`src/rtl/dcache_port_arbiter_pkg.sv`:
```
// dcache_port_arbiter_pkg
// Shared types for the dcache port arbiter and its in-flight tag FIFO:
//   virt_t / uint32_t : 32-bit address and data words
//   req_kind_e        : which requester owns a dcache request
//   dc_req_t          : one dcache request beat {wr, size, wstrb, addr, wdata}
//   tag_t             : in-flight bookkeeping entry {kind, killed}
package dcache_port_arbiter_pkg;

  typedef logic [31:0] virt_t;
  typedef logic [31:0] uint32_t;

  typedef enum logic {
    REQ_LOAD  = 1'b0,
    REQ_STORE = 1'b1
  } req_kind_e;

  typedef struct packed {
    logic       wr;
    logic [2:0] size;
    logic [3:0] wstrb;
    virt_t      addr;
    uint32_t    wdata;
  } dc_req_t;

  typedef struct packed {
    req_kind_e kind;
    logic      killed;
  } tag_t;

  localparam dc_req_t DC_REQ_IDLE = '{wr: 1'b0, size: 3'b000, wstrb: 4'h0,
                                      addr: 32'h0000_0000, wdata: 32'h0000_0000};

  localparam tag_t TAG_IDLE = '{kind: REQ_LOAD, killed: 1'b0};

  // A flush squashes loads only; store tags pass through untouched.
  function automatic tag_t kill_if_load(input tag_t t, input logic flush);
    tag_t r;
    r = t;
    if (flush && (t.kind == REQ_LOAD)) begin
      r.killed = 1'b1;
    end else begin
      r.killed = t.killed;
    end
    return r;
  endfunction

endpackage

```
`src/rtl/dcache_port_arbiter_inflight_tag_fifo.sv`:
```
// inflight_tag_fifo
// In-order FIFO of tags for requests accepted by the dcache but not yet
// completed. A flush marks every load entry as killed.
// Ports:
//   i_clk, i_reset      : clock, synchronous active-high reset
//   i_push, i_push_tag  : enqueue a tag (ignored when full)
//   i_pop               : dequeue the head (ignored when empty)
//   i_flush_loads       : set killed on every load entry
//   o_head_tag          : oldest entry
//   o_count             : number of valid entries (0..DEPTH)
//   o_full, o_empty     : occupancy flags
module inflight_tag_fifo
  import dcache_port_arbiter_pkg::*;
#(
  parameter int DEPTH = 4
) (
  input  logic                   i_clk,
  input  logic                   i_reset,
  input  logic                   i_push,
  input  tag_t                   i_push_tag,
  input  logic                   i_pop,
  input  logic                   i_flush_loads,
  output tag_t                   o_head_tag,
  output logic [$clog2(DEPTH):0] o_count,
  output logic                   o_full,
  output logic                   o_empty
);

  localparam int PW = $clog2(DEPTH);
  localparam logic [PW-1:0] PTR_ONE  = PW'(1);
  localparam logic [PW:0]   CNT_ONE  = (PW + 1)'(1);
  localparam logic [PW:0]   CNT_FULL = (PW + 1)'(DEPTH);

  tag_t          r_mem [DEPTH];
  logic [PW-1:0] r_wr_ptr;
  logic [PW-1:0] r_rd_ptr;
  logic [PW:0]   r_count;
  logic          w_push;
  logic          w_pop;

  assign o_full     = (r_count == CNT_FULL);
  assign o_empty    = (r_count == '0);
  assign o_count    = r_count;
  assign o_head_tag = r_mem[r_rd_ptr];
  assign w_push     = i_push && !o_full;
  assign w_pop      = i_pop && !o_empty;

  // Tag storage: flush marking first, then the push overwrites its slot
  // (the pushed tag already carries any same-cycle flush kill).
  always_ff @(posedge i_clk) begin
    if (i_reset) begin
      for (int i = 0; i < DEPTH; i++) begin
        r_mem[i] <= TAG_IDLE;
      end
    end else begin
      for (int i = 0; i < DEPTH; i++) begin
        r_mem[i] <= kill_if_load(r_mem[i], i_flush_loads);
      end
      if (w_push) begin
        r_mem[r_wr_ptr] <= i_push_tag;
      end
    end
  end

  // Pointers wrap naturally because DEPTH is a power of two.
  always_ff @(posedge i_clk) begin
    if (i_reset) begin
      r_wr_ptr <= '0;
      r_rd_ptr <= '0;
      r_count  <= '0;
    end else begin
      if (w_push) begin
        r_wr_ptr <= r_wr_ptr + PTR_ONE;
      end
      if (w_pop) begin
        r_rd_ptr <= r_rd_ptr + PTR_ONE;
      end
      case ({w_push, w_pop})
        2'b10:   r_count <= r_count + CNT_ONE;
        2'b01:   r_count <= r_count - CNT_ONE;
        default: r_count <= r_count;
      endcase
    end
  end

endmodule

```
`src/rtl/dcache_port_arbiter.sv`:
```
// dcache_port_arbiter
// Shares the single dcache request port between the load pipeline and the
// store-buffer commit path. Arbitration is zero-cycle; a request not accepted
// immediately is held (locked) until dcache_addr_ok. Accepted requests are
// tracked in issue order so each in-order data_ok is routed back correctly;
// flushed loads are swallowed.
// Ports:
//   i_clk, i_reset                 : clock, synchronous active-high reset
//   i_flush                        : pipeline flush (loads only)
//   i_load_*  / o_load_*           : load unit request and response
//   i_store_* / o_store_*          : store buffer commit request and response
//   o_dcache_* / i_dcache_*        : dcache request/response port
//   o_outstanding_cnt              : in-flight request count
//   o_idle                         : nothing in flight, held or requested
module dcache_port_arbiter
  import dcache_port_arbiter_pkg::*;
#(
  parameter int MAX_OUTSTANDING = 4,
  parameter int STARVE_LIMIT    = 8
) (
  input  logic                             i_clk,
  input  logic                             i_reset,
  input  logic                             i_flush,
  input  logic                             i_load_req,
  input  logic [31:0]                      i_load_addr,
  input  logic [2:0]                       i_load_size,
  output logic                             o_load_addr_ok,
  output logic                             o_load_data_ok,
  output logic [31:0]                      o_load_rdata,
  input  logic                             i_store_req,
  input  logic [3:0]                       i_store_wstrb,
  input  logic [2:0]                       i_store_size,
  input  logic [31:0]                      i_store_addr,
  input  logic [31:0]                      i_store_wdata,
  input  logic                             i_store_pressure,
  output logic                             o_store_addr_ok,
  output logic                             o_store_data_ok,
  output logic                             o_dcache_req,
  output logic                             o_dcache_wr,
  output logic [2:0]                       o_dcache_size,
  output logic [3:0]                       o_dcache_wstrb,
  output logic [31:0]                      o_dcache_addr,
  output logic [31:0]                      o_dcache_wdata,
  input  logic                             i_dcache_addr_ok,
  input  logic                             i_dcache_data_ok,
  input  logic [31:0]                      i_dcache_rdata,
  output logic [$clog2(MAX_OUTSTANDING):0] o_outstanding_cnt,
  output logic                             o_idle
);

  localparam int SW = $clog2(STARVE_LIMIT + 1);
  localparam logic [SW-1:0] STARVE_MAX = SW'(STARVE_LIMIT);
  localparam logic [SW-1:0] STARVE_ONE = SW'(1);

  // Lock / hold state
  logic      r_lock;
  dc_req_t   r_hold;
  req_kind_e r_hold_kind;
  logic      r_hold_killed;
  logic [SW-1:0] r_starve_cnt;

  // Arbitration and request mux
  logic      w_store_win;
  logic      w_load_win;
  logic      w_store_granted;
  dc_req_t   w_dc_req;
  logic      w_dc_valid;
  req_kind_e w_cur_kind;
  logic      w_cur_killed;
  logic      w_accept;
  tag_t      w_push_tag;

  // FIFO side
  tag_t      w_head_tag;
  logic      w_full;
  logic      w_empty;
  logic      w_pop;
  logic [$clog2(MAX_OUTSTANDING):0] w_count;

  // Unlocked arbitration: store wins under pressure, starvation or no load;
  // a load in a flush cycle is never granted; nothing is granted when full.
  always_comb begin
    w_store_win = 1'b0;
    w_load_win  = 1'b0;
    if (!r_lock && !w_full) begin
      if (i_store_req && (i_store_pressure || (r_starve_cnt == STARVE_MAX) || !i_load_req)) begin
        w_store_win = 1'b1;
      end else if (i_load_req && !i_flush) begin
        w_load_win = 1'b1;
      end else begin
        w_store_win = 1'b0;
        w_load_win  = 1'b0;
      end
    end else begin
      w_store_win = 1'b0;
      w_load_win  = 1'b0;
    end
  end

  // Request mux: held request while locked, otherwise the arbitration winner.
  always_comb begin
    w_dc_req     = DC_REQ_IDLE;
    w_dc_valid   = 1'b0;
    w_cur_kind   = REQ_LOAD;
    w_cur_killed = 1'b0;
    if (r_lock) begin
      w_dc_req     = r_hold;
      w_dc_valid   = 1'b1;
      w_cur_kind   = r_hold_kind;
      w_cur_killed = r_hold_killed;
    end else if (w_store_win) begin
      w_dc_req   = '{wr: 1'b1, size: i_store_size, wstrb: i_store_wstrb,
                     addr: i_store_addr, wdata: i_store_wdata};
      w_dc_valid = 1'b1;
      w_cur_kind = REQ_STORE;
    end else if (w_load_win) begin
      w_dc_req   = '{wr: 1'b0, size: i_load_size, wstrb: 4'h0,
                     addr: i_load_addr, wdata: 32'h0000_0000};
      w_dc_valid = 1'b1;
      w_cur_kind = REQ_LOAD;
    end else begin
      w_dc_req   = DC_REQ_IDLE;
      w_dc_valid = 1'b0;
    end
  end

  // Kill state of the current beat includes a flush arriving this cycle,
  // which covers a locked load being flushed while it waits.
  assign w_push_tag = kill_if_load('{kind: w_cur_kind, killed: w_cur_killed}, i_flush);
  assign w_accept   = w_dc_valid && i_dcache_addr_ok;

  assign o_dcache_req   = w_dc_valid;
  assign o_dcache_wr    = w_dc_req.wr;
  assign o_dcache_size  = w_dc_req.size;
  assign o_dcache_wstrb = w_dc_req.wstrb;
  assign o_dcache_addr  = w_dc_req.addr;
  assign o_dcache_wdata = w_dc_req.wdata;

  assign o_load_addr_ok  = w_accept && (w_cur_kind == REQ_LOAD);
  assign o_store_addr_ok = w_accept && (w_cur_kind == REQ_STORE);

  // A stray data_ok with nothing in flight is dropped here.
  assign w_pop           = i_dcache_data_ok && !w_empty;
  assign o_store_data_ok = w_pop && (w_head_tag.kind == REQ_STORE);
  assign o_load_data_ok  = w_pop && (w_head_tag.kind == REQ_LOAD) &&
                           !w_head_tag.killed && !i_flush;
  assign o_load_rdata    = o_load_data_ok ? i_dcache_rdata : 32'h0000_0000;

  assign o_outstanding_cnt = w_count;
  assign o_idle = (w_count == '0) && !r_lock && !i_load_req && !i_store_req;

  // A store waiting in the hold register counts as granted for starvation.
  assign w_store_granted = w_store_win || (r_lock && (r_hold_kind == REQ_STORE));

  // Lock/hold register: capture any presented beat the dcache did not accept.
  always_ff @(posedge i_clk) begin
    if (i_reset) begin
      r_lock        <= 1'b0;
      r_hold        <= DC_REQ_IDLE;
      r_hold_kind   <= REQ_LOAD;
      r_hold_killed <= 1'b0;
    end else if (w_dc_valid && !i_dcache_addr_ok) begin
      r_lock        <= 1'b1;
      r_hold        <= w_dc_req;
      r_hold_kind   <= w_cur_kind;
      r_hold_killed <= w_push_tag.killed;
    end else begin
      r_lock        <= 1'b0;
    end
  end

  // Starvation counter: saturating count of cycles a store waits ungranted.
  always_ff @(posedge i_clk) begin
    if (i_reset) begin
      r_starve_cnt <= '0;
    end else if (!i_store_req || w_store_granted) begin
      r_starve_cnt <= '0;
    end else if (r_starve_cnt != STARVE_MAX) begin
      r_starve_cnt <= r_starve_cnt + STARVE_ONE;
    end else begin
      r_starve_cnt <= r_starve_cnt;
    end
  end

  inflight_tag_fifo #(
    .DEPTH(MAX_OUTSTANDING)
  ) u_tag_fifo (
    .i_clk        (i_clk),
    .i_reset      (i_reset),
    .i_push       (w_accept),
    .i_push_tag   (w_push_tag),
    .i_pop        (w_pop),
    .i_flush_loads(i_flush),
    .o_head_tag   (w_head_tag),
    .o_count      (w_count),
    .o_full       (w_full),
    .o_empty      (w_empty)
  );

endmodule

```
`config.mk`:
```
export PLATFORM = asap7
export DESIGN_NAME = dcache_port_arbiter
export DESIGN_NICKNAME = d
export VERILOG_FILES = /design/src/rtl/dcache_port_arbiter_pkg.sv /design/src/rtl/dcache_port_arbiter_inflight_tag_fifo.sv /design/src/rtl/dcache_port_arbiter.sv
export SDC_FILE = /design/constraint.sdc
export NUM_CORES = 1
export LEC_CHECK = 0
export BUFFER_PORTS_ARGS = -buffer_cell BUFx3_ASAP7_75t_R
export CORE_UTILIZATION = 40
export CORNER = WC
export DETAILED_ROUTE_END_ITERATION = 16
export HOLD_SLACK_MARGIN = 10.0
export PLACE_DENSITY = 0.69
export SLEW_MARGIN = 40
export SYNTH_ARGS = -nofsm -noshare
export SYNTH_HDL_FRONTEND = slang
export SYNTH_SLANG_ARGS = --single-unit
```
`constraint.sdc`:
```
# times in ps, capacitances in fF
create_clock -name i_clk -period 500 [get_ports i_clk]
set_input_delay 0 -clock i_clk [delete_from_list [all_inputs] [get_ports i_clk]]
set_output_delay 0 -clock i_clk [all_outputs]
set_load 10 [all_outputs]
```
==> summary.txt <==
DR vias - 8261
RSZ-0062 raised after global routing - true
IO Count - 259
Placed Area - 102 sq um
final hold vios - 0
first-pass GRT wire length - 3910 um
Top Usage Layer GRT - M2
worst flop-to-flop path startpoint - u_tag_fifo.o_count[1]
synthesized instance count - 793
Num CTS Buffers - 9
Die X - 17.2 um
drt pass-1 iters - 4
GR Util M4 - 3.65%
P&R area growth vs syn - 40.9%
failing checks - setup timing
Clock Sinks - 96
sequential-to-total area share from yosys stat - 30.1%
All-Layer GR Usage - 10.1%
port bufs - 258
Setup TNS Final - -724 ps
mean routed wirelength per cell - 2.17 um
Max Freq - 1910 MHz
latest clock arrival within the worst-skew pair - 98 ps
H-tree depth - 3
vias in the first global route - 7710
antenna cells - 0
Hold Crit Class - in -> reg
Relative slew margins - 42.4%
Power Total - 0.672 mW
post-route design area - 131 sq um
CP Launch Point - u_tag_fifo.o_count[1]
Setup WS post-layout - -24.6 ps
Syn Area/Cell - 0.117 sq um
M3 global-route usage - 19.9%
crit share post-route - 105%
CP Max Fanout - 5
final setup skew - 8.19 ps
Max Root-Sink Buffers - 2
M2 WL - 924 um
DR WL M3 - 1220 um
slew of the pin with the lowest slew margin - 184 ps
outcome - complete, but fails checks
Setup crit start kind - register
GP Congestion - 0.578
r2r setup slk - -20 ps
nets - 1218
routing usage on M2 - 22.4%
IR drop worst, VDD - 1.56 mV
WL final - 2580 um
Yosys warnings - 1
WL M4 - 300 um
largest net degree at the start of global routing - 58
worst setup path category - reg -> out
Finished Core Util - 57.0%
CP arrival - 525 ps
vias per cell - 6.95
syn nets - 939
dpl hpwl - 1610 um
Core Footprint - 229 sq um
ANT nets after route - 0
layout cell share with drive strength beyond 1 - 61.4%
setup slack at placement - 21.9 ps
die area - 297 sq um
Unique masters post-synth - 33
site row count - 56
Hold Path Origin - i_dcache_addr_ok
Leakage - 2210 nW
Cell Area, Synth - 92.9 sq um
pwr dens - 5130 nW/um^2
DR iter-0 viols - 188
Critical Path RT - 500 ps
root buffer cell - BUFx4
TritonCTS clock tree - done
worst reg2reg path depth - 11
Max-cap violations - 0
Final Max Slew Viols - 0
Worst Setup End Kind - output port
Initial Utilization - 40.5%
clock slew at reported path FFs - 47 ps
flops & latches, synth - 96
gr ovfl total - 0
Hold Path Stages - 6
die height - 17.2 um
final setup fails - 72
Tmin final - 525 ps
# DRC - 0
[metrics by stage]
| step | hold WS, ps | cells |
|---|---|---|
| global route | 10.6 | 1189 |
| CTS | 11.6 | 1176 |
| floorplan | 17.6 | 793 |
| global placement | 34.3 | 980 |
| finish | 16.1 | 1189 |
| detailed placement | 36.2 | 980 |
[sequential cells by signal, summed over array words and instances, names as in the netlist, named ones only]
signal               count
u_tag_fifo.r_rd_ptr      2
u_tag_fifo.r_mem         8
u_tag_fifo.o_count       3
r_hold                  72
r_hold_killed            1
r_starve_cnt             4
r_lock                   1
r_hold_kind              1
u_tag_fifo.r_wr_ptr      2
[what timing repair did]
item	4_1_cts	5_1_grt
endpoints found under the hold margin	87	0
hold buffers	153	0
cloned	6	2
setup buffers	21	11
pin swaps	46	27
setup endpoints to repair	107	113
gates resized for setup	232	29
[placed cells by master, fill, tap and decap left out, drive strengths merged]
cell,count
NAND2,85
OR2,4
OAI22,1
OA211,88
XNOR2,4
AND4,2
OA22,1
NOR3,1
XOR2,1
AOI211,2
AND3,41
AO221,35
AO32,36
OAI21,7
AND5,1
AOI22,1
BUF,493
OR4,3
OA21,12
NAND3,1
DFFHQN,96
AO21,9
NOR2,8
INV,94
OR3,4
AND2,45
AOI21,2
[routing by layer]
layer / part of all wire [%] / vias to the layer above
M1: - / 3125
M2: 36 / 4299
M3: 47 / 671
M4: 12 / 166
M5: 5.0 / 0
M6: 0 / 0
M7: 0 / -
[power breakdown]
group	internal [mW]	switching [mW]	total (mW)	leakage (nW)
registers	0.202	0.0126	0.215	264
logic	0.153	0.163	0.318	1900
clock network	0.0762	0.0621	0.138	48.0
[cell families after synthesis]
kind of cell,Yosys count,share of synthesized area [%]
buffers and inverters,303,24.9
XOR/XNOR,5,0.863
flip-flops,96,30.1
AND/OR/NAND/NOR,195,18.9
AO/OA/AOI/OAI,194,25.2
[final cells by class]
class                           count  area [sq um]
Clock buffer                       15          2.43
Clock inverter                      1        0.0729
Fill cell                        1070          98.6
Inverter                           93          4.14
Multi-Input combinational cell    394          43.8
Sequential cell                    96          28.0
Tap cell                          112          3.27
Timing Repair Buffer              478          49.1
[synth_stat cells]
cell type / count / area, sq um
OR2x2: 4 / 0.350
AO32x1: 36 / 4.20
AND3x1: 40 / 3.50
NOR3x1: 1 / 0.160
AOI211x1: 2 / 0.350
OAI22x1: 1 / 0.146
AOI22x1: 1 / 0.146
OR3x1: 4 / 0.350
AND3x2: 1 / 0.102
AO21x1: 9 / 0.787
XOR2x2: 1 / 0.160
AND5x1: 1 / 0.117
DFFHQNx1: 96 / 28.0
OR4x1: 3 / 0.306
NOR2x1: 7 / 0.612
INVx1: 92 / 4.02
NAND2x2: 1 / 0.146
AOI21x1: 2 / 0.233
BUFx2: 122 / 8.89
BUFx6f: 42 / 6.12
NAND2x1: 84 / 7.35
NAND3x2: 1 / 0.292
AND4x1: 2 / 0.204
OA22x2: 1 / 0.146
AO221x1: 35 / 5.10
OAI21x1: 7 / 0.816
OA21x2: 12 / 1.22
XNOR2x2: 4 / 0.642
BUFx3: 46 / 4.02
AND2x2: 45 / 3.94
OA211x2: 88 / 10.3
INVx2: 1 / 0.0583
NOR2x2: 1 / 0.146
[worst paths after layout]
path | end
hold / removal | r_hold_kind
setup / recovery | o_load_addr_ok
setup reg to reg | r_hold[58]
hold reg to reg | r_hold_killed
[worst max-delay path, cell delays in order (launching register included)]
cell and delay, ps:
DFFHQNx1 102, NAND2x2 21, OA21x2 40, OA211x2 70, BUFx6f 40, BUFx6f 28
OR3x1 53, AND3x2 35, BUFx6f 33
Note: power is estimated with default switching activity, not from simulation.
